**src/rtl/instr_loader_encoder.sv**
```systemverilog
// -----------------------------------------------------------------------------
// instr_loader_encoder
//
// Boot-time program loader. Accepts symbolic instruction fields over a
// valid/ready stream, packs them into 32-bit ARM words (ADD, SUB, AND, ORR,
// MOV, CMP, LDR, STR, B, BL, BX) and writes them sequentially into
// instruction memory. The processor is held in reset until an END token
// arrives.
//
// Optional feature macro: LOADER_CHECKSUM_EN
//   defined   : checksum_o is a running XOR of every word written
//   undefined : checksum_o is tied to zero, no XOR logic is built
//
// Parameters:
//   ADDR_W     instruction-memory word-address width (capacity 2^ADDR_W)
//   START_ADDR first word address written
//
// Ports:
//   clk_i          system clock, rising edge
//   reset_i        asynchronous active-high reset
//   in_valid_i     field bundle valid
//   in_ready_o     loader can accept a bundle
//   in_kind_i      0 ADD,1 SUB,2 AND,3 ORR,4 MOV,5 CMP,6 LDR,7 STR,8 B,9 BL,
//                  10 BX,15 END; 11-14 illegal
//   in_cond_i      condition field [31:28]
//   in_i_i         immediate-operand select (data processing)
//   in_s_i         S bit (data processing)
//   in_rd_i/in_rn_i/in_rm_i register fields
//   in_imm_i       imm12 in [11:0] for DP/memory, imm24 for branches
//   in_sh_i        shift type
//   in_shamt_i     shift amount
//   imem_we_o      instruction-memory write strobe
//   imem_addr_o    word address (holds last value when not writing)
//   imem_wdata_o   encoded instruction
//   cpu_reset_o    processor hold, high until loading completes
//   done_o         load finished (sticky until reset)
//   err_o          sticky error: illegal kind or overflow
//   checksum_o     running XOR of written words
// -----------------------------------------------------------------------------
module instr_loader_encoder #(
  parameter int ADDR_W     = 6,
  parameter int START_ADDR = 0
) (
  input  logic              clk_i,
  input  logic              reset_i,
  input  logic              in_valid_i,
  output logic              in_ready_o,
  input  logic [3:0]        in_kind_i,
  input  logic [3:0]        in_cond_i,
  input  logic              in_i_i,
  input  logic              in_s_i,
  input  logic [3:0]        in_rd_i,
  input  logic [3:0]        in_rn_i,
  input  logic [3:0]        in_rm_i,
  input  logic [23:0]       in_imm_i,
  input  logic [1:0]        in_sh_i,
  input  logic [4:0]        in_shamt_i,
  output logic              imem_we_o,
  output logic [ADDR_W-1:0] imem_addr_o,
  output logic [31:0]       imem_wdata_o,
  output logic              cpu_reset_o,
  output logic              done_o,
  output logic              err_o,
  output logic [31:0]       checksum_o
);

  localparam logic [3:0] K_ADD = 4'd0;
  localparam logic [3:0] K_SUB = 4'd1;
  localparam logic [3:0] K_AND = 4'd2;
  localparam logic [3:0] K_ORR = 4'd3;
  localparam logic [3:0] K_MOV = 4'd4;
  localparam logic [3:0] K_CMP = 4'd5;
  localparam logic [3:0] K_LDR = 4'd6;
  localparam logic [3:0] K_STR = 4'd7;
  localparam logic [3:0] K_B   = 4'd8;
  localparam logic [3:0] K_BL  = 4'd9;
  localparam logic [3:0] K_BX  = 4'd10;
  localparam logic [3:0] K_END = 4'd15;

  localparam logic [ADDR_W-1:0] START_PTR = ADDR_W'(START_ADDR);
  localparam logic [ADDR_W-1:0] PTR_MAX   = {ADDR_W{1'b1}};
  localparam logic [ADDR_W-1:0] PTR_ONE   = ADDR_W'(1);

  typedef enum logic [1:0] {
    ST_ACCEPT = 2'd0,
    ST_WRITE  = 2'd1,
    ST_DONE   = 2'd2
  } state_t;

  state_t            state_q, state_d;
  logic [ADDR_W-1:0] ptr_q, ptr_d;
  logic              full_q, full_d;
  logic [ADDR_W-1:0] addr_q, addr_d;
  logic [31:0]       word_q, word_d;
  logic              err_q, err_d;
  logic [31:0]       enc_s;
  logic              legal_s;

  // Kinds 11..14 are the only illegal codes; END (15) is legal.
  function automatic logic kind_legal(input logic [3:0] kind);
    kind_legal = (kind <= K_BX) || (kind == K_END);
  endfunction

  // Packs one field bundle into a 32-bit ARM instruction word.
  function automatic logic [31:0] encode_word(
    input logic [3:0]  kind,
    input logic [3:0]  cond,
    input logic        imm_sel,
    input logic        s_bit,
    input logic [3:0]  rd,
    input logic [3:0]  rn,
    input logic [3:0]  rm,
    input logic [23:0] imm,
    input logic [1:0]  sh,
    input logic [4:0]  shamt
  );
    logic [3:0]  opc;
    logic [11:0] op2;
    logic [3:0]  rn_eff;
    logic [3:0]  rd_eff;
    logic        s_eff;
    op2    = imm_sel ? imm[11:0] : {shamt, sh, 1'b0, rm};
    rn_eff = rn;
    rd_eff = rd;
    s_eff  = s_bit;
    opc    = 4'b0000;
    encode_word = 32'h0000_0000;
    case (kind)
      K_ADD, K_SUB, K_AND, K_ORR, K_MOV, K_CMP: begin
        case (kind)
          K_ADD:   opc = 4'b0100;
          K_SUB:   opc = 4'b0010;
          K_AND:   opc = 4'b0000;
          K_ORR:   opc = 4'b1100;
          K_MOV:   opc = 4'b1101;
          K_CMP:   opc = 4'b1010;
          default: opc = 4'b0000;
        endcase
        // MOV has no first operand; CMP always sets flags and has no destination.
        if (kind == K_MOV) rn_eff = 4'd0;
        if (kind == K_CMP) begin
          s_eff  = 1'b1;
          rd_eff = 4'd0;
        end
        encode_word = {cond, 2'b00, imm_sel, opc, s_eff, rn_eff, rd_eff, op2};
      end
      K_LDR:   encode_word = {cond, 8'b0101_1001, rn, rd, imm[11:0]};
      K_STR:   encode_word = {cond, 8'b0101_1000, rn, rd, imm[11:0]};
      K_B:     encode_word = {cond, 4'b1010, imm};
      K_BL:    encode_word = {cond, 4'b1011, imm};
      K_BX:    encode_word = {cond, 24'h12FFF1, rm};
      default: encode_word = 32'h0000_0000;
    endcase
  endfunction

  assign enc_s   = encode_word(in_kind_i, in_cond_i, in_i_i, in_s_i, in_rd_i,
                               in_rn_i, in_rm_i, in_imm_i, in_sh_i, in_shamt_i);
  assign legal_s = kind_legal(in_kind_i);

  // Next-state logic. In ACCEPT the ready output is high (outside reset), so
  // a valid input is a transfer.
  always_comb begin
    state_d = state_q;
    ptr_d   = ptr_q;
    full_d  = full_q;
    addr_d  = addr_q;
    word_d  = word_q;
    err_d   = err_q;
    case (state_q)
      ST_ACCEPT: begin
        if (in_valid_i) begin
          if (in_kind_i == K_END) begin
            state_d = ST_DONE;
          end else if (!legal_s) begin
            err_d = 1'b1;
          end else if (full_q) begin
            // Program does not fit: flag it and stop loading.
            err_d   = 1'b1;
            state_d = ST_DONE;
          end else begin
            word_d  = enc_s;
            addr_d  = ptr_q;
            state_d = ST_WRITE;
          end
        end else begin
          state_d = ST_ACCEPT;
        end
      end
      ST_WRITE: begin
        // The pointer saturates at the last word; full marks it as consumed.
        if (ptr_q == PTR_MAX) begin
          full_d = 1'b1;
        end else begin
          ptr_d = ptr_q + PTR_ONE;
        end
        state_d = ST_ACCEPT;
      end
      ST_DONE: begin
        state_d = ST_DONE;
      end
      default: begin
        state_d = ST_ACCEPT;
      end
    endcase
  end

  // State and datapath registers.
  always_ff @(posedge clk_i or posedge reset_i) begin
    if (reset_i) begin
      state_q <= ST_ACCEPT;
      ptr_q   <= START_PTR;
      full_q  <= 1'b0;
      addr_q  <= START_PTR;
      word_q  <= 32'h0000_0000;
      err_q   <= 1'b0;
    end else begin
      state_q <= state_d;
      ptr_q   <= ptr_d;
      full_q  <= full_d;
      addr_q  <= addr_d;
      word_q  <= word_d;
      err_q   <= err_d;
    end
  end

  // Outputs are decoded from state only; reset gates ready while asserted.
  assign in_ready_o   = (state_q == ST_ACCEPT) && !reset_i;
  assign imem_we_o    = (state_q == ST_WRITE);
  assign imem_addr_o  = addr_q;
  assign imem_wdata_o = word_q;
  assign cpu_reset_o  = (state_q != ST_DONE);
  assign done_o       = (state_q == ST_DONE);
  assign err_o        = err_q;

`ifdef LOADER_CHECKSUM_EN
  logic [31:0] chk_q, chk_d;

  // Fold each word into the checksum during its write cycle.
  always_comb begin
    chk_d = chk_q;
    if (state_q == ST_WRITE) begin
      chk_d = chk_q ^ word_q;
    end else begin
      chk_d = chk_q;
    end
  end

  // Checksum register.
  always_ff @(posedge clk_i or posedge reset_i) begin
    if (reset_i) begin
      chk_q <= 32'h0000_0000;
    end else begin
      chk_q <= chk_d;
    end
  end

  assign checksum_o = chk_q;
`else
  assign checksum_o = 32'h0000_0000;
`endif

endmodule

```
**config.mk**
```make
export PLATFORM = ihp-sg13g2
export DESIGN_NAME = instr_loader_encoder
export DESIGN_NICKNAME = d
export VERILOG_FILES = /design/src/rtl/instr_loader_encoder.sv
export SDC_FILE = /design/constraint.sdc
export NUM_CORES = 1
export LEC_CHECK = 0
export ABC_CLOCK_PERIOD_IN_PS = 1410
export CAP_MARGIN = 10
export CORE_AREA = 24 24 117 120
export CTS_CLUSTER_DIAMETER = 200
export DETAILED_ROUTE_END_ITERATION = 8
export DIE_AREA = 0 0 141 144
export DONT_BUFFER_PORTS = 1
export PLACE_DENSITY = 0.76
export SYNTH_ARGS = -nofsm -noshare
export SYNTH_HDL_FRONTEND = slang
export SYNTH_SLANG_ARGS = --single-unit
```
**constraint.sdc**
```tcl
create_clock -name clk_i -period 1.41 [get_ports clk_i]
set_clock_uncertainty 0.05 [all_clocks]
set_input_delay 0.282 -clock clk_i [delete_from_list [all_inputs] [get_ports clk_i]]
set_output_delay 0.282 -clock clk_i [all_outputs]
set_load 0.02 [all_outputs]
```
=== Word level (Yosys, flattened, before mapping) ===
Index checks and enable logic that the tools add are counted.

* Logic and storage cells: 51
* Memory bits (read-only): 0
* Memories: 0
* Input bits: 56
* Output and inout port bits: 75
* Register bits after elaboration: 48
* Bits in writable memories: 0
* Bits in latches: 0

* Muxes and demuxes: 13
* Reductions and logical operators: 10
* Shifts and indexed selects: 0
* Bitwise operators: 3
* Order comparisons: 1
* Multipliers: 0
* Eq/ne operators: 17
* $add $sub $neg: 1
* Div/mod/pow operators: 0

{| class="wikitable"
|+ Operators with widths
! kind !! number
|-
| case mux 32 bit (6 select lines) || 1
|-
| case mux 4 bit (5 select lines) || 1
|-
| == test 4 x 3 -> 1 bit, second input constant || 4
|-
| == test 4 bit, second input constant || 4
|-
| two-way mux 12 bit || 1
|-
| == test 4 x 2 -> 1 bit, second input constant || 2
|-
| two-way mux 2 bit || 4
|-
| two-way mux 4 bit || 2
|-
| adder 6 x 1 -> 6 bit, second input constant || 1
|-
| == test 6 bit, second input constant || 1
|-
| OR reduction 6 bit || 1
|-
| AND reduction 5 bit || 1
|-
| == test 4 x 1 -> 1 bit, second input constant || 1
|-
| less-or-equal comparator 4 bit, second input constant || 1
|-
| logical NOT 4 bit || 1
|-
| inequality test 2 bit, second input constant || 2
|-
| inequality test 4 bit, second input constant || 1
|-
| case mux 2 bit (2 select lines) || 1
|-
| AND reduction 2 bit || 2
|-
| AND reduction 4 bit || 1
|-
| two-way mux 1 bit || 3
|-
| inverter 1 bit || 3
|-
| == test 2 x 1 -> 1 bit, second input constant || 1
|-
| == test 2 bit, second input constant || 1
|-
| 4 further kinds || 4
|}

=== Longest topological paths before layout ===
Gate-level depths: netlist of run 1.

* Word-level depth: 6
* Depth in mapped cells: 7
* Gate-level depth less buffers: 6

=== Worst setup path before layout of run 1 ===
Ideal clock, no wire load.

* Kind: input to register
* From: in in_kind_i[2]
* To: reg word_q[0], in the netlist imem_wdata_o[0]
* Slack: 0.363 ns
* Library setup time: 0.128 ns
* Stages: 6
* Data arrival time: 0.869 ns
* Cell sequence: buf_4 a21o_1 buf_2 o21ai_1 a22oi_1 o21ai_1

* Cells in the longest elaborated chain, start to end: 3
* Elaborated cells between the ends (all ways): 18

{| class="wikitable"
|+ RTL lines
! what !! RTL line !! text
|-
| from (decl) || 48 || <nowiki>input logic [3:0] in_kind_i,</nowiki>
|-
| == test 4 x 3 -> 1 bit, or another cell as far along || n/a ||
|-
| OR reduction 6 bit, or another cell as far along || 128 || <nowiki>case (kind)</nowiki>
|-
| case mux 32 bit (6 select lines) / AND reduction 5 bit (equally long branches) || n/a ||
|-
| to (signal assigned) || 221 || <nowiki>word_q <= word_d;</nowiki>
|-
| to (decl) || 94 || <nowiki>logic [31:0] word_q, word_d;</nowiki>
|}

Parallel ways exist; a longest one is shown, timed or not.
A chain may end at the register's enable or synchronous reset.

=== Worst setup path after layout of run 1 ===
* From: reg state_q[1]
* To: reg word_q[11], in the netlist imem_wdata_o[11]

* Cells in the longest elaborated chain, start to end: 2

{| class="wikitable"
|+ RTL lines
! what !! RTL line !! text
|-
| from (decl) || 90 || <nowiki>state_t state_q, state_d;</nowiki>
|-
| from (signal assigned) || 217 || <nowiki>state_q <= state_d;</nowiki>
|-
| logical NOT 2 bit || 169 || <nowiki>case (state_q)</nowiki>
|-
| AND reduction 5 bit (no line) || n/a ||
|}

No other way between the ends.

==> results of run 1 <==
[how the worst min path moves through the flow]
stage	from	end	slack (ns)	cells after the start
floorplan	ptr_q[1]	ptr_q[1]	0.23	2
global placement	ptr_q[4]	ptr_q[4]	0.25	2
detailed placement	ptr_q[4]	ptr_q[4]	0.25	2
CTS	in_imm_i[4]	imem_wdata_o[4]	0.09	2
global route	in_imm_i[4]	imem_wdata_o[4]	0.08	2
finish	in_imm_i[4]	imem_wdata_o[4]	0.10	2
[worst reg2reg max path, stage delays in order, from the launching register on]
cell      delay (ns)
dfrbpq_1        0.21
nor2_2          0.10
nand3_1         0.20
a21o_1          0.23
buf_2           0.15
nor3_1          0.13
a21oi_1         0.05
[metrics by stage]
stage	std cells	total power (W)	hold WS [ns]	area [um2]
after floorplan	331	0.00194	0.229	4940
after global placement	303	0.00193	0.245	4680
after CTS	312	0.00243	0.0896	4810
final	312	0.00241	0.102	4810
after detailed placement	303	0.00193	0.253	4680
after global routing	312	0.00250	0.0829	4810
[where the power goes]
part           switching [W]  total, W  internal, W
registers                  0   0.00177      0.00177
logic               0.000102  0.000143    0.0000410
clock network       0.000268  0.000502     0.000234
[state kept, by name, indices dropped and copies added (netlist names)]
signal / cells
err_o: 1
full_q: 1
imem_addr_o: 6
imem_wdata_o: 32
ptr_q: 6
state_q: 2
[Yosys cell counts]
master and n:
dfrbpq_1 48, a22oi_1 41, buf_1 36, inv_1 25, a21oi_1 23, o21ai_1 21, or2_1 15, nand2_1 14
mux2_1 12, nor2_1 12, nor2b_1 8, buf_4 7, nor3_1 7, a21o_1 5, and2_1 5, and3_1 4
buf_2 3, nand3_1 3, nand2b_1 2, nand4_1 2, buf_8 1, inv_2 1, nand3b_1 1, nor2_2 1
nor2b_2 1, nor3_2 1, tielo 1
[cell usage in the layout (no fill, tap or decap)]
master	instances
nor2b_2	1
nand2b_1	2
nor2b_1	8
a22oi_1	41
and2_1	5
inv_2	1
mux2_1	12
and3_1	4
or2_1	15
nand2_1	14
buf_2	6
a21oi_1	23
nor2_1	12
nand4_1	2
nor2_2	1
o21ai_1	21
inv_1	25
nand3_1	3
nor3_2	1
buf_1	13
tielo	32
buf_4	9
a21o_1	5
nor3_1	7
nand3b_1	1
dfrbpq_1	48
[cell families (layout without fill, tap and decap cells)]
logic type | Yosys count | in the layout
compound gates | 90 | 90
simple gates | 76 | 76
buf+inv | 73 | 54
flops | 48 | 48
mux | 12 | 12
other cells | 1 | 32
[routing by layer]
metal | track usage | share of wire | vias to the layer above
Metal3 | 0.121 | 0.50 | 43
Metal2 | 0.155 | 0.48 | 896
Metal5 | 0 | 0.00029 | -
Metal4 | 0 | 0.018 | 2
Metal1 | - | - | 1041
[layout make-up]
type / count / area, um2 / share of cell area
tie: 32 / 232 / 0.0483
timing repair buffer: 19 / 149 / 0.0309
sequential: 48 / 2350 / 0.489
clock buffer: 9 / 131 / 0.0272
inverter: 26 / 143 / 0.0298
multi-input combinational: 178 / 1800 / 0.375
==> flow_summary.ini, run 1 <==
[die]
n_tap_cell = 0
rows = 24
die_x_um = 141
start_util = 0.562
die_area_um2 = 20300
die_height_um = 144
io_pins = 131
core_um2 = 8400

[clock_network]
cts_made_buffers = 9
clock_path_buffers = 2
tritoncts = built
insertion_delay_ns = 0.22
cts_setup_buffers = 0
htreeDepth = 3
cts_root_buf = buf_4
cts_sinks = 48
path_clk_slew_ns = 0.05
postCtsHoldBufs = 0
cts_resized = 0

[timing]
period_share = 0.879
hold_viol = 0
drv_fanout = 0
layout_min_cycle_time_ns = 1.24
slew_headroom = 0.863
fmax_mhz = 807
rsz0062_at_grt = no
worst_pin_slew_ns = 0.342
slew_viol_final = 0
finalSetupViolations = 0
worst_slack_ns = 0.171
finalSetupTns_ns = 0

[worst_setup_path]
r2r_end = imem_wdata_o[11]
critPathLaunch = state_q[1]
worstSetupPathType = reg -> reg
crit_path_start_kind = flip-flop
path_depth = 6
cp_num_buf_inv = 1
r2r_slack_ns = 0.17
reg2regPathDepth = 6
cpLargestDelayFamily = simple AND/OR/NAND/NOR gates
cp_data_required_time_ns = 1.46
path_max_fanout = 8
cp_slowest_cell = a21o_1
regToRegStartpoint = state_q[1]
cp_cell_sequence = nor2_2, nand3_1, a21o_1, buf_2, nor3_1, a21oi_1
crit_path_max_incr_delay_ns = 0.23
crit_path_end_kind = flip-flop
crit_arrival_ns = 1.29
crit_path_end = imem_wdata_o[11]

[placement]
place_ws_ns = 0.133
dp_hpwl_mm = 8.66
portBuffers = 0
gp_congestion = 0.597

[run_status]
status = complete, no violations

[route]
route.detailed.drc = 0
viasPerCell = 6.35
drtIter0Drc = 134
via_count = 1982
postRouteAntennaNets = 0
wl_mm = 10.4
wl_per_cell_um = 33.3
route.metal4.wl_um = 184
dr_wl_metal3_mm = 5.23
drt_first_pass_iters = 4
drt-metal2-wl_mm = 4.96

[grt]
grt_pass1_vias = 2043
antenna_found_initial = 0
grt_max_degree = 27
grt.overflow.total = 0
grt_pass1_wl_mm = 15.1
grt_usage = 0.0684

[finish]
antenna_cells = 0
nets = 370
drive_gt1_frac = 0.0609
utilization = 0.572
fill_cells = 454
area_delta_synth_final_pct = 1.92

[synthesis]
ys_seq_area_frac = 0.498
ys_ff_latch = 48
syn_inst = 300
synth_xor_area_frac = 0
synth-simple-area-share = 0.143
yosysUniqueCellTypes = 27
yosys_warnings = 1
yosysTopAreaCell = dfrbpq_1
synth_mux_area_frac = 0.0462
avgSynthCellArea_um2 = 15.7
syn-cell-area_um2 = 4720
synth.area.top_cells = dfrbpq_1 (50%), a22oi_1 (9.4%), buf_1 (5.5%)
synth-compound-area-share = 0.192
synth_comb_area_leader = compound AO/OA/AOI/OAI gates
synth_top_cell_area_share = 0.498

[power_and_ir_drop]
peakVddDrop_mv = 5.62
p_per_area_nw_per_um2 = 502
p_leak_nw = 245

[flow_run]
drv_cap = 0

[worst_hold_path]
hp-class = in -> reg
(Power assumes the default switching activity.)
==> run 2, diff against run 1 <==
--- a/config.mk
+++ b/config.mk
@@ -12,7 +12,7 @@
 export DETAILED_ROUTE_END_ITERATION = 8
 export DIE_AREA = 0 0 141 144
 export DONT_BUFFER_PORTS = 1
-export PLACE_DENSITY = 0.76
+export PLACE_DENSITY = 0.86
 export SYNTH_ARGS = -nofsm -noshare
 export SYNTH_HDL_FRONTEND = slang
 export SYNTH_SLANG_ARGS = --single-unit
==> run 2 against run 1 <==
Routed wire length is 0.15% higher. Global-route usage is 0.093 points higher. Clock power hardly changed. Worst hold slack worse by 0.0020 ns. Total power is 0.11% higher. Design area is 0.94% higher. Critical path type unchanged. Largest cell class unchanged. Highest routed layer is now Metal4.
==> flow_summary.ini, run 2 (synthesis gave the netlist of run 1 again) <==
[clock_network]
cts_made_buffers = 9
cts_setup_buffers = 0
insertion_delay_ns = 0.23
cts_sinks = 48
cts_root_buf = buf_4
htreeDepth = 3
clock_path_buffers = 2
cts_resized = 0
tritoncts = built
path_clk_slew_ns = 0.05
postCtsHoldBufs = 0

[worst_setup_path]
regToRegStartpoint = state_q[1]
r2r_slack_ns = 0.19
cp_data_required_time_ns = 1.47
worstSetupPathType = reg -> reg
reg2regPathDepth = 6
r2r_end = imem_wdata_o[16]
crit_path_start_kind = flip-flop
crit_path_end = imem_wdata_o[16]
critPathLaunch = state_q[1]
crit_arrival_ns = 1.28
path_max_fanout = 8
crit_path_end_kind = flip-flop

[placement]
dp_hpwl_mm = 8.80
portBuffers = 0
gp_congestion = 0.602

[die]
die_height_um = 144
die_area_um2 = 20300
core_um2 = 8400
io_pins = 131
n_tap_cell = 0
die_x_um = 141
start_util = 0.562
rows = 24

[route]
wl_per_cell_um = 33.1
route.detailed.drc = 0
postRouteAntennaNets = 0
wl_mm = 10.4
drt_first_pass_iters = 4
viasPerCell = 6.47
via_count = 2031
drtIter0Drc = 155

[timing]
rsz0062_at_grt = no
finalSetupViolations = 0
drv_fanout = 0
hold_viol = 0
period_share = 0.866
layout_min_cycle_time_ns = 1.22
slew_viol_final = 0
worst_pin_slew_ns = 0.345
fmax_mhz = 819
slew_headroom = 0.863
finalSetupTns_ns = 0
whs_ns = 0.100

[grt]
antenna_found_initial = 0
grt_max_degree = 27
grt_usage = 0.0693
grt_pass1_vias = 2038
grt.overflow.total = 0
grt_pass1_wl_mm = 15.3

[finish]
final_cell_mix = dfrbpq_1 (48), a22oi_1 (41), tielo (32)
nets = 372
final_common_cell = dfrbpq_1
largest_reg_flops = 32
antenna_cells = 0
area_delta_synth_final_pct = 2.88
fill_cells = 434
register_area_um2 = 2350
multi_input_area_um2 = 1800
drive_gt1_frac = 0.0701

[power_and_ir_drop]
peakVddDrop_mv = 6.94
p_leak_nw = 247
p_total_w = 0.00242
p_per_area_nw_per_um2 = 498

[worst_hold_path]
hp-class = in -> reg

[run_status]
status = complete, no violations

[flow_run]
drv_cap = 0
[run 2: worst max-delay path, stage by stage, from the launching register on]
cell and delay (ns):
dfrbpq_1 0.21, nor2_2 0.10, nand3_1 0.16, a21o_1 0.24
buf_1 0.16, a21oi_1 0.10, a22oi_1 0.07
[run 2: through the flow]
stage               area [um2]  setup slack (ns)  std cells   util
global route              4860            0.0665        314  0.578
detailed placement        4720             0.203        305  0.562
floorplan                 4940            0.0312        331      -
global placement          4720             0.257        305  0.562
CTS                       4860             0.192        314  0.578
finish                    4860             0.189        314  0.578
[run 2: worst min-delay path by stage]
stage	start	cells after the start	endpoint
finish	in_imm_i[4]	2	imem_wdata_o[4]
global route	in_imm_i[4]	2	imem_wdata_o[4]
CTS	in_imm_i[4]	2	imem_wdata_o[4]
floorplan	ptr_q[1]	2	ptr_q[1]
global placement	ptr_q[4]	2	ptr_q[4]
detailed placement	ptr_q[4]	2	ptr_q[4]
[run 2: final cells by class]
type / instances / share of cell area
flip-flops and latches: 48 / 0.484
multi-input cells: 178 / 0.371
tie cells: 32 / 0.0478
repair buffers: 21 / 0.0400
inverters: 26 / 0.0295
clock buffers: 9 / 0.0269
[run 2: power breakdown]
part | switching, W | total [W] | internal (W)
registers | 0 | 0.00177 | 0.00177
logic | 0.000103 | 0.000147 | 0.0000440
clock network | 0.000267 | 0.000501 | 0.000234
total | 0.000369 | 0.00242 | 0.00205
[run 2: layer usage]
layer | routed length (um) | track usage | share of wire
Metal5 | 0 | 0 | 0
Metal4 | 287 | 0.00177 | 0.028
Metal3 | 5280 | 0.125 | 0.51
Metal2 | 4820 | 0.152 | 0.46
==> run 3, diff against run 2 <==
--- a/config.mk
+++ b/config.mk
@@ -13,6 +13,7 @@
 export DIE_AREA = 0 0 141 144
 export DONT_BUFFER_PORTS = 1
 export PLACE_DENSITY = 0.86
+export RECOVER_POWER = 50
 export SYNTH_ARGS = -nofsm -noshare
 export SYNTH_HDL_FRONTEND = slang
 export SYNTH_SLANG_ARGS = --single-unit
==> run 3 against run 2 <==
Design area decreased by 0.52%. Critical path depth unchanged. Sequential share of layout area increased by 0.25 points. Worst hold slack improved by 0.00086 ns. Routed wire length about the same. Global-route usage unchanged. Die area unchanged. Critical path type unchanged. Largest power group unchanged.
==> flow_summary.ini, run 3 (synthesis gave the netlist of run 1 again) <==
[route]
postRouteAntennaNets = 0
drt_first_pass_iters = 4
route.detailed.drc = 0
wl_mm = 10.4
viasPerCell = 6.47
via_count = 2032
drtIter0Drc = 160
wl_per_cell_um = 33.1

[clock_network]
path_clk_slew_ns = 0.05
cts_root_buf = buf_4
postCtsHoldBufs = 0
cts_made_buffers = 9
cts_resized = 0
tritoncts = built
cts_setup_buffers = 0
clock_path_buffers = 2
htreeDepth = 3
cts_sinks = 48
insertion_delay_ns = 0.23

[grt]
grt_pass1_vias = 2038
grt_max_degree = 27
grt_usage = 0.0693
grt.overflow.total = 0
antenna_found_initial = 0
grt_pass1_wl_mm = 15.3

[finish]
final_cell_mix = dfrbpq_1 (48), a22oi_1 (41), tielo (32)
nets = 372
drive_gt1_frac = 0.0510
final_common_cell = dfrbpq_1
finalNonFillerCells = 314
fill_cells = 439
final_cell_area_um2 = 4830
area_delta_synth_final_pct = 2.35
antenna_cells = 0
largest_reg_flops = 32

[run_status]
status = complete, no violations

[worst_setup_path]
path_max_fanout = 8
crit_path_start_kind = flip-flop
regToRegStartpoint = state_q[1]
r2r_slack_ns = 0.18
crit_path_end_kind = flip-flop
reg2regPathDepth = 6
r2r_end = imem_wdata_o[16]
crit_arrival_ns = 1.29
cp_data_required_time_ns = 1.47
worstSetupPathType = reg -> reg

[die]
core_um2 = 8400
die_area_um2 = 20300
die_height_um = 144
io_pins = 131
start_util = 0.562
n_tap_cell = 0
die_x_um = 141
rows = 24

[power_and_ir_drop]
combPwrFrac = 0.059
p_int_w = 0.00204
p_clk_frac = 0.208
p_per_area_nw_per_um2 = 500
peakVddDrop_mv = 6.93
netSwitchingFraction = 0.153
p_leak_nw = 247
p_switching_w = 0.000370
seqPwrFrac = 0.733

[timing]
slew_headroom = 0.863
worst_pin_slew_ns = 0.344
hold_viol = 0
layout_min_cycle_time_ns = 1.23
slew_viol_final = 0
rsz0062_at_grt = no
drv_fanout = 0
finalSetupViolations = 0
finalSetupTns_ns = 0
fmax_mhz = 814
period_share = 0.871

[worst_hold_path]
hold_start = in_imm_i[4]
min_to = imem_wdata_o[4]
hp-class = in -> reg
hold_depth = 2

[placement]
place_inst = 305
placed_area_um2 = 4720
gp_congestion = 0.602
portBuffers = 0
dp_hpwl_mm = 8.80

[flow_run]
drv_cap = 0
## run 3: cell type report
class / instances / area, um2 / share of cell area
tie cells: 32 / 232 / 0.0481
repair buffers: 21 / 169 / 0.0349
flip-flops and latches: 48 / 2350 / 0.487
clock buffers: 9 / 131 / 0.0270
inverters: 26 / 143 / 0.0297
multi-input cells: 178 / 1800 / 0.373
## run 3: metal layers
layer   global-route usage  up-vias  wire (um)
Metal1                   -     1040          -
Metal2               0.152      931       4770
Metal3               0.125       59       5320
Metal4             0.00177        2        306
Metal5                   0        -          3
## run 3: worst max-delay path, stage by stage, from the launching register on
cell      delay (ns)
dfrbpq_1        0.21
nor2_2          0.11
nand3_1         0.16
a21o_1          0.25
buf_1           0.16
a21oi_1         0.10
a22oi_1         0.07
## run 3: worst max path at each step
| stage | to | slack [ns] | depth (start not counted) | from |
|---|---|---|---|---|
| finish | imem_wdata_o[16] | 0.18 | 6 | state_q[1] |
| global route | imem_wdata_o[16] | 0.07 | 6 | state_q[0] |
| CTS | imem_wdata_o[16] | 0.19 | 6 | state_q[1] |
| detailed placement | imem_wdata_o[16] | 0.20 | 6 | state_q[0] |
| global placement | imem_wdata_o[28] | 0.26 | 6 | in_kind_i[0] |
| floorplan | err_o | 0.03 | 1 | reset_i |
## run 3: stage by stage
| stage | setup slack, ns | total power [W] | util | hold WS [ns] |
|---|---|---|---|---|
| after floorplan | 0.0312 | 0.00194 | - | 0.229 |
| after global placement | 0.257 | 0.00193 | 0.562 | 0.248 |
| after detailed placement | 0.203 | 0.00193 | 0.562 | 0.256 |
| after CTS | 0.192 | 0.00242 | 0.578 | 0.0919 |
| after global routing | 0.0665 | 0.00249 | 0.575 | 0.0838 |
| final | 0.181 | 0.00241 | 0.575 | 0.101 |
## run 3: power groups by stage
stage | clock network, W | registers [W] | logic (W)
after detailed placement | 0 | 0.00179 | 0.000140
after global placement | 0 | 0.00179 | 0.000137
after floorplan | 0 | 0.00179 | 0.000145
after global routing | 0.000565 | 0.00177 | 0.000159
final | 0.000502 | 0.00177 | 0.000143
after CTS | 0.000514 | 0.00177 | 0.000141
